==> src/rtl/button_pkg.sv <==
// Shared types and 25 MHz default timing constants for the button debouncer.
// Latency: n/a. Backpressure: n/a.
package button_pkg;

  typedef enum logic [1:0] {
    REP_IDLE,
    REP_DELAY,
    REP_REPEAT
  } rep_state_t;

  localparam int TICK_DIV_1MS  = 25000;
  localparam int DEBOUNCE_10MS = 10;

endpackage

==> src/rtl/debounce_channel.sv <==
// One button channel: 2-flop sync, tick-counted debounce, edge pulses, auto-repeat FSM.
// Latency: 2 sync cycles + up to DEBOUNCE_TICKS ticks. Backpressure: none, pulses are fire-and-forget.
module debounce_channel
  import button_pkg::*;
#(
  parameter int   DEBOUNCE_TICKS      = 10,
  parameter int   REPEAT_DELAY_TICKS  = 500,
  parameter int   REPEAT_PERIOD_TICKS = 150,
  parameter logic INVERT              = 1'b0
) (
  input  logic clk,
  input  logic rst,
  input  logic tick,
  input  logic button_in,
  input  logic repeat_en,
  output logic level,
  output logic press,
  output logic release_pulse,
  output logic repeat_pulse,
  output logic action
);

  localparam int DW   = $clog2(DEBOUNCE_TICKS + 1);
  localparam int RMAX = (REPEAT_DELAY_TICKS > REPEAT_PERIOD_TICKS) ?
                        REPEAT_DELAY_TICKS : REPEAT_PERIOD_TICKS;
  localparam int RW   = $clog2(RMAX + 1);

  logic          sync_meta;
  logic          sync_out;
  logic [DW-1:0] dcnt;
  logic          mismatch;
  logic          flip;
  logic          rise;
  logic          fall;

  rep_state_t    rstate;
  rep_state_t    rstate_nxt;
  logic [RW-1:0] rcnt;
  logic [RW-1:0] rcnt_nxt;
  logic [RW-1:0] rlimit;
  logic          rpt_now;

  assign mismatch = sync_out ^ level;
  assign flip     = mismatch & tick & (dcnt == DW'(DEBOUNCE_TICKS - 1));
  assign rise     = flip & sync_out;
  assign fall     = flip & ~sync_out;

  // A release landing on a repeat expiry suppresses the repeat.
  always_comb begin
    rstate_nxt = rstate;
    rcnt_nxt   = rcnt;
    rpt_now    = 1'b0;
    rlimit     = (rstate == REP_DELAY) ? RW'(REPEAT_DELAY_TICKS - 1) :
                                         RW'(REPEAT_PERIOD_TICKS - 1);
    case (rstate)
      REP_IDLE: begin
        if (press && repeat_en) begin
          rstate_nxt = REP_DELAY;
          rcnt_nxt   = '0;
        end
      end
      REP_DELAY, REP_REPEAT: begin
        if (!level || !repeat_en || fall) begin
          rstate_nxt = REP_IDLE;
          rcnt_nxt   = '0;
        end else if (tick) begin
          if (rcnt == rlimit) begin
            rpt_now    = 1'b1;
            rcnt_nxt   = '0;
            rstate_nxt = REP_REPEAT;
          end else begin
            rcnt_nxt = rcnt + RW'(1);
          end
        end
      end
      default: begin
        rstate_nxt = REP_IDLE;
        rcnt_nxt   = '0;
      end
    endcase
  end

  always_ff @(posedge clk) begin
    if (rst) begin
      sync_meta     <= 1'b0;
      sync_out      <= 1'b0;
      dcnt          <= '0;
      level         <= 1'b0;
      press         <= 1'b0;
      release_pulse <= 1'b0;
      repeat_pulse  <= 1'b0;
      action        <= 1'b0;
      rstate        <= REP_IDLE;
      rcnt          <= '0;
    end else begin
      sync_meta <= button_in ^ INVERT;
      sync_out  <= sync_meta;
      if (!mismatch) begin
        dcnt <= '0;
      end else if (tick) begin
        if (flip) begin
          level <= sync_out;
          dcnt  <= '0;
        end else begin
          dcnt <= dcnt + DW'(1);
        end
      end
      press         <= rise;
      release_pulse <= fall;
      repeat_pulse  <= rpt_now;
      action        <= rise | rpt_now;
      rstate        <= rstate_nxt;
      rcnt          <= rcnt_nxt;
    end
  end

endmodule

==> src/rtl/button_debounce_array.sv <==
// CHANNELS debounced buttons sharing one tick divider; level/press/release/repeat/action per channel.
// Latency: 2 sync cycles + (DEBOUNCE_TICKS-1)*TICK_DIV+1 .. DEBOUNCE_TICKS*TICK_DIV cycles. Backpressure: none.
module button_debounce_array
  import button_pkg::*;
#(
  parameter int                CHANNELS            = 4,
  parameter int                TICK_DIV            = TICK_DIV_1MS,
  parameter int                DEBOUNCE_TICKS      = DEBOUNCE_10MS,
  parameter int                REPEAT_DELAY_TICKS  = 500,
  parameter int                REPEAT_PERIOD_TICKS = 150,
  parameter logic [CHANNELS-1:0] INVERT_MASK       = {CHANNELS{1'b0}}
) (
  input  logic                clk,
  input  logic                rst,
  input  logic [CHANNELS-1:0] buttons_in,
  input  logic [CHANNELS-1:0] repeat_en,
  output logic [CHANNELS-1:0] level,
  output logic [CHANNELS-1:0] press,
  // "release" and "repeat" are reserved words, hence the _pulse suffix.
  output logic [CHANNELS-1:0] release_pulse,
  output logic [CHANNELS-1:0] repeat_pulse,
  output logic [CHANNELS-1:0] action
);

  localparam int TW = (TICK_DIV > 1) ? $clog2(TICK_DIV) : 1;

  logic [TW-1:0] div_cnt;
  logic          tick;

  assign tick = (div_cnt == TW'(TICK_DIV - 1));

  always_ff @(posedge clk) begin
    if (rst || tick) begin
      div_cnt <= '0;
    end else begin
      div_cnt <= div_cnt + TW'(1);
    end
  end

  for (genvar i = 0; i < CHANNELS; i++) begin : g_ch
    debounce_channel #(
      .DEBOUNCE_TICKS      (DEBOUNCE_TICKS),
      .REPEAT_DELAY_TICKS  (REPEAT_DELAY_TICKS),
      .REPEAT_PERIOD_TICKS (REPEAT_PERIOD_TICKS),
      .INVERT              (INVERT_MASK[i])
    ) u_ch (
      .clk           (clk),
      .rst           (rst),
      .tick          (tick),
      .button_in     (buttons_in[i]),
      .repeat_en     (repeat_en[i]),
      .level         (level[i]),
      .press         (press[i]),
      .release_pulse (release_pulse[i]),
      .repeat_pulse  (repeat_pulse[i]),
      .action        (action[i])
    );
  end

endmodule
==> config.mk <==
export PLATFORM = ihp-sg13g2
export DESIGN_NAME = button_debounce_array
export DESIGN_NICKNAME = d
export VERILOG_FILES = /design/src/rtl/button_pkg.sv /design/src/rtl/debounce_channel.sv /design/src/rtl/button_debounce_array.sv
export SDC_FILE = /design/constraint.sdc
export NUM_CORES = 1
export LEC_CHECK = 0
export BUFFER_PORTS_ARGS = -buffer_cell sg13g2_buf_2
export CAP_MARGIN = 10
export CORE_MARGIN = 20
export CORE_UTILIZATION = 30
export CTS_BUF_LIST = sg13g2_buf_8 sg13g2_buf_16
export DETAILED_ROUTE_END_ITERATION = 8
export MAX_ROUTING_LAYER = Metal4
export PLACE_DENSITY_LB_ADDON = 0.2
export REMOVE_ABC_BUFFERS = 1
export SLEW_MARGIN = 15
export SYNTH_ARGS = -nofsm -noshare
export SYNTH_HDL_FRONTEND = slang
export SYNTH_SLANG_ARGS = --single-unit
export TNS_END_PERCENT = 5
==> constraint.sdc <==
create_clock -name clk -period 1.4 [get_ports clk]
set_input_delay 0.21 -clock clk [delete_from_list [all_inputs] [get_ports clk]]
set_output_delay 0.21 -clock clk [all_outputs]
set_load 0.02 [all_outputs]
==> run metrics, run 1 <==
CP max stage delay 200 ps; WP data required 1570 ps; leakage 1320 nW; Die Wd 223 microns; critical-path cell list or2_1, nor4_2, buf_2, buf_1, a21oi_2, or3_1, or3_1, a21oi_1; Max Clock Freq 733 MHz; I/O pin count 30; Detail Placement HPWL 12.8 mm; root buffer cell buf_8; flops & latches, synth 103; Ys Warns 1; pin count of the biggest net entering global routing 17; Residual DRC 0; Synth Flop Type dfrbpq_1; total track usage 6.49%; crit path time final 1360 ps; # H-tree levels 4; Ant. Diodes 0; TritonCTS clock tree done; count leader, synth dfrbpq_1; row cnt 47; CTS Buf Count 17; post-layout util 36.8%; ANT nets after route 0; Nets 779; max_slew headroom 87.3%; worst slack, placed -20.3 ps; top cells by area, synth dfrbpq_1, nor2_1, xnor2_1; # Taps 0; Crit path depth 8; final worst setup slack 36.1 ps; antenna violations before repair 0; Die Area 49,600 sq um; Setup crit end kind flop; Startpoint Class flop; post-synth top area share 50.4%; post-synthesis xor/xnor area fraction 8.41%; Buf+Inv Stages, Crit Path 2; final setup fails 0; PD cells 568 nW/um^2; IO Port Bufs 29; outcome finished with violations; worst-margin pin slew 318 ps; most instantiated cells after synthesis dfrbpq_1, nor2_1, nor3_1; filler cell count 2,086; Initial Util 30.9%; min-delay worst type in2reg; Pwr Total 6.78 mW; violated checks max-fanout violations; max-fanout violation count 1; Syn Area/Cell 16.8 sq um; CTS max path bufs 2; Arrival @ worst endpoint 1540 ps; clock sink count 103; post-synthesis mux area share 1.09%; FF-to-FF setup slack 40 ps; Skew-Pair Late Insertion Delay 310 ps; cell mode on critical path or3_1; crit share post-route 97.4%; Critical Path Fanout Max 6; max-slew violations 0; Slowest-stage cell, CP or3_1; Worst Reg-to-Reg Cells 8; final hold violations 0; drt via density 5.55; drt wl/cell 21.3 microns; first-pass GRT wire length 26.9 mm; vias in the first global route 4,465; critical path class reg2reg; share of layout cells above drive strength 1 10.7%; Synth-to-Final Area Change 19.2%; worst reg2reg path endpoint g_ch[3].u_ch.rcnt[5]; RSZ-0062 raised after global routing true; DRT Pass-1 Iters 4; total number of vias 4,303; Chip Height 223 microns; core region area 32,400 sq um; crit path launch div_cnt[11]; Peak VDD IR 8950 uV; Setup TNS Final 0 ps; WHS 58.8 ps; largest family of logic cells by synthesized area simple AND/OR/NAND/NOR gates; mapped cell area 10,000 sq um; initial DRC count 177; GPL Wtd Cong 0.572; gr ovfl total 0; simple-gate share of the synthesized area 27.6%; sequential-to-total area share from yosys stat 50.4%; Max-Cap Viols 0; complex-gate fraction of the synthesized area 6.59%; hold path start buttons_in[1]; Yosys top cell by area dfrbpq_1; Post-Syn Instances 595; WL final 16.6 mm; clock slew at reported path FFs 30 ps; Layout Skew 12.9 ps; crit path to g_ch[3].u_ch.rcnt[5]; CP top delay family simple AND/OR/NAND/NOR gates; worst r2r src div_cnt[11]; unique cell type count in the Yosys netlist 36
## cell usage in the layout (no fill, tap or decap), types with 4 or more instances in the layout
cell      netlist  routed
or2_1          17      17
buf_16          0      16
xor2_1         29      29
nor3_1         37      37
nor2_1         60      60
nand3b_1        4       4
o21ai_1        18      18
tiehi           1     103
nand3_1        28      28
nand2_1        27      26
dfrbpq_1      103     102
a21o_1          8       7
mux2_1          6       6
a21oi_2         5       5
nor2b_1        23      23
a21oi_1        26      26
nand2b_1       20      19
buf_2           4      41
buf_1          33      56
a221oi_1        6       6
and3_1         11      11
nor4_2          3       5
nor4_1         15      13
nand4_1        15      15
and2_1         12      10
and4_1          7       7
or3_1           5       5
xnor2_1        29      29
inv_1          24      33
## how the worst min path moves through the flow
stage                              to  slack (ps)  depth (start not counted)
4_1_cts        g_ch[1].u_ch.sync_meta          40                          2
2_1_floorplan   g_ch[0].u_ch.sync_out         240                          1
6_report       g_ch[1].u_ch.sync_meta          60                          2
3_5_place_dp    g_ch[1].u_ch.sync_out         250                          1
3_3_place_gp    g_ch[2].u_ch.sync_out         250                          1
5_1_grt        g_ch[3].u_ch.sync_meta          10                          2
## cells by family (layout without fill, tap and decap cells)
family                 count (synthesis)  count (layout)
AO/OA/AOI/OAI                         63              63
XOR/XNOR                              58              58
buffers and inverters                 69             148
flip-flops                           103             103
multiplexers                           6               6
other                                  1             103
AND/OR/NAND/NOR                      295             295
## flip-flops by register name (all words and copies together), names as in the netlist
signal                   cells
g_ch.u_ch.rcnt              36
g_ch.u_ch.dcnt              16
div_cnt                     15
g_ch.u_ch.rstate             8
g_ch.u_ch.action             4
g_ch.u_ch.level              4
g_ch.u_ch.press              4
g_ch.u_ch.release_pulse      4
g_ch.u_ch.repeat_pulse       4
g_ch.u_ch.sync_meta          4
g_ch.u_ch.sync_out           4
## stage by stage
step                instance area [sq um]  cells
finish                              11900    776
global route                        11900    776
CTS                                 11900    770
detailed placement                  11000    744
global placement                    11000    744
floorplan                           10300    652
## layout make-up
cell class | count | area [sq um] | area share, %
clock inverters | 9 | 49.0 | 0.410
inverters | 24 | 131 | 1.09
clock buffers | 17 | 749 | 6.28
repair buffers | 98 | 802 | 6.72
flip-flops and latches | 103 | 5050 | 42.3
multi-input cells | 422 | 4410 | 37.0
tie cells | 103 | 748 | 6.26
## worst reg2reg max path: cells and delay by family, from the launching register on
kind,cells,stage delay [ps]
AOI/OAI and AO/OA,2,180
buffers and inverters,2,240
DFF,1,180
and+or+nand+nor,4,640
## layer usage
metal | vias to the layer above | global-route usage (%) | wire [microns] | share of wire (%)
Metal5 | - | - | 0 | 0
Metal3 | 70 | 7.44 | 7330 | 44
Metal2 | 1890 | 11.8 | 8960 | 54
Metal1 | 2343 | - | - | -
Metal4 | 0 | 0 | 271 | 1.6
## power breakdown
part | internal [mW] | total, mW | switching [mW]
Clock | 1.73 | 2.62 | 0.893
Sequential | 4.01 | 4.02 | 0.00866
Combinational | 0.0466 | 0.142 | 0.0950
## what timing repair did
item | CTS | global route
gates resized for setup | 2 | 11
pin swaps | 0 | 10
hold buffers | 0 | 0
endpoints found under the setup margin | 18 | 55
setup buffers | 0 | 6
No activity file was read; power rests on OpenSTA's default activity.
==> run 2: changes to the inputs <==
--- a/config.mk
+++ b/config.mk
@@ -5,10 +5,10 @@
 export SDC_FILE = /design/constraint.sdc
 export NUM_CORES = 1
 export LEC_CHECK = 0
-export BUFFER_PORTS_ARGS = -buffer_cell sg13g2_buf_2
+export BUFFER_PORTS_ARGS = -buffer_cell sg13g2_buf_4
 export CAP_MARGIN = 10
 export CORE_MARGIN = 20
-export CORE_UTILIZATION = 30
+export CORE_UTILIZATION = 51
 export CTS_BUF_LIST = sg13g2_buf_8 sg13g2_buf_16
 export DETAILED_ROUTE_END_ITERATION = 8
 export MAX_ROUTING_LAYER = Metal4
==> run 2 against run 1 <==
The run still ends with max-fanout violations unresolved. Routed wire length fell by 2.9%. Cell area rose by 1.1%. Flip-flop and latch count did not move. Final cell count fell by 0.77%. Worst setup slack got worse by 22 ps. Worst hold slack barely moved. Sequential power barely moved. Power fell by 0.38%.
==> run metrics, run 2 (synthesized netlist as in run 1, its figures left out) <==
WHS 58.9 ps (+0.0752 ps); Peak VDD IR 7850 uV (-12%); pin count of the biggest net entering global routing 17 (unchanged); Psw 0.966 mW (-3.0%); final setup fails 0 (unchanged); WL final 16.1 mm (-2.9%); worst r2r src div_cnt[10]; leakage 493 nW (-63%); max-fanout violation count 1 (unchanged); PD cells 560 nW/um^2 (-1.4%); Sw Ratio 14.3% (-0.39 points); post-layout util 63.5% (+27 points); crit share post-route 99.0% (+1.6 points); Reg power frac 59.4% (+0.2 points); clock sink count 103 (unchanged); # H-tree levels 4 (unchanged); first-pass GRT wire length 26.2 mm (-2.7%); Synth-to-Final Area Change 20.5%; max-slew violations 0 (unchanged); core region area 19,000 sq um (-41%); Setup crit end kind flop; biggest regs g_ch.u_ch.rcnt (36), g_ch.u_ch.dcnt (16), div_cnt (15); Pwr Total 6.76 mW (-0.38%); Skew-Pair Late Insertion Delay 310 ps (about the same); critical path class reg2reg; I/O pin count 30 (unchanged); vias in the first global route 4,337 (-2.9%); TritonCTS clock tree done; antenna violations before repair 0 (unchanged); Residual DRC 0 (unchanged); outcome finished with violations; row cnt 36 (-23%); share of layout cells above drive strength 1 10.8% (+0.083 points); total track usage 9.50% (+3.0 points); crit path time final 1390 ps (+22.2 ps); CTS max path bufs 2 (unchanged); GPL Wtd Cong 0.630 (+10%); final hold violations 0 (unchanged); max_slew headroom 87.1% (-0.19 points); drt wl/cell 20.9 microns (-2.1%); initial DRC count 234 (+32%); Ant. Diodes 0 (unchanged); root buffer cell buf_8; Die Wd 180 microns (-19%); total number of vias 4,312 (+0.21%); Largest register FFs 36 (unchanged); final worst setup slack 13.8 ps (-22.2 ps); Non-Filler Instances 770 (-0.77%); worst-margin pin slew 323 ps (+4.85 ps); # Taps 0 (unchanged); Layout Skew 10.4 ps (-2.53 ps); Clk pwr share 38.4% (-0.3 points); hold bufs inserted after CTS 0 (unchanged); min-delay worst type in2reg; Startpoint Class flop; Arrival @ worst endpoint 1570 ps (+30 ps); clock slew at reported path FFs 30 ps (about the same); violated checks max-fanout violations; IO Port Bufs 29 (unchanged); drt via density 5.60 (+0.99%); CTS Buf Count 17 (unchanged); ANT nets after route 0 (unchanged); worst slack, placed -0.355 ps (+20.0 ps); Chip Height 180 microns (-19%); Detail Placement HPWL 12.1 mm (-5.1%); hold path start buttons_in[1]; Internal 5.79 mW (about the same); Max-Cap Viols 0 (unchanged); gr ovfl total 0 (unchanged); largest register by flop count g_ch.u_ch.rcnt; DP Cell Count 732 (-1.6%); Critical Path Fanout Max 7 (+1); Logic pwr share 2.2% (about the same); Nets 773 (-0.77%); most frequent cells in the layout dfrbpq_1, tiehi, nor2_1; Max Clock Freq 721 MHz (-1.6%); Die Area 32,400 sq um (-35%); DRT Pass-1 Iters 4 (unchanged); RSZ-0062 raised after global routing true; crit path launch div_cnt[10]; WP data required 1580 ps (about the same); Initial Util 52.7% (+22 points)
## run 2: power groups by stage
stage	clock network, mW	logic (mW)	registers (mW)
after CTS	2.66	0.140	4.02
after global placement	0	0.137	4.05
final	2.59	0.146	4.02
after floorplan	0	0.0826	4.05
after global routing	2.77	0.166	4.01
after detailed placement	0	0.138	4.05
## run 2: timing repair
action,CTS,global route
setup buffers,0,12
setup endpoints to repair,12,50
gates resized for setup,2,12
pin swaps,0,14
## run 2: worst max-delay path, stage by stage, from the launching register on
cell and delay [ps]:
dfrbpq_1 180, or2_1 120, nor4_2 180, buf_4 160
nand2_2 110, a221oi_1 250, mux2_1 210, nor2_1 50
## run 2: area by class of cell
| class | instances | area, sq um |
|---|---|---|
| Clock buffer | 17 | 749 |
| Clock inverter | 9 | 49.0 |
| Fill cell | 965 | 6940 |
| Inverter | 24 | 131 |
| Multi-Input combinational cell | 422 | 4430 |
| Sequential cell | 103 | 5050 |
| Tie cell | 103 | 748 |
| Timing Repair Buffer | 92 | 918 |
## run 2: through the flow
step	area [sq um]	setup TNS, ps
final	12100	0
after global routing	12100	-1260
after CTS	11900	-16.3
after detailed placement	11100	-0.355
after global placement	11100	0
after floorplan	10300	-4100
## run 2: worst paths after layout
check	end	slack, ps	depth (start not counted)
max	g_ch[3].u_ch.rstate[0]	10	7
min	g_ch[1].u_ch.sync_meta	60	2
max reg2reg	g_ch[3].u_ch.rstate[0]	10	7
min reg2reg	g_ch[1].u_ch.sync_out	260	1
## run 2: metal layers
metal | track usage, % | share of wire, % | vias up | routed length (microns)
Metal5 | - | 0 | - | 0
Metal4 | 0.0412 | 2.5 | 0 | 407
Metal3 | 10.1 | 41 | 83 | 6610
Metal2 | 18.2 | 56 | 1904 | 9070
Metal1 | - | - | 2325 | -
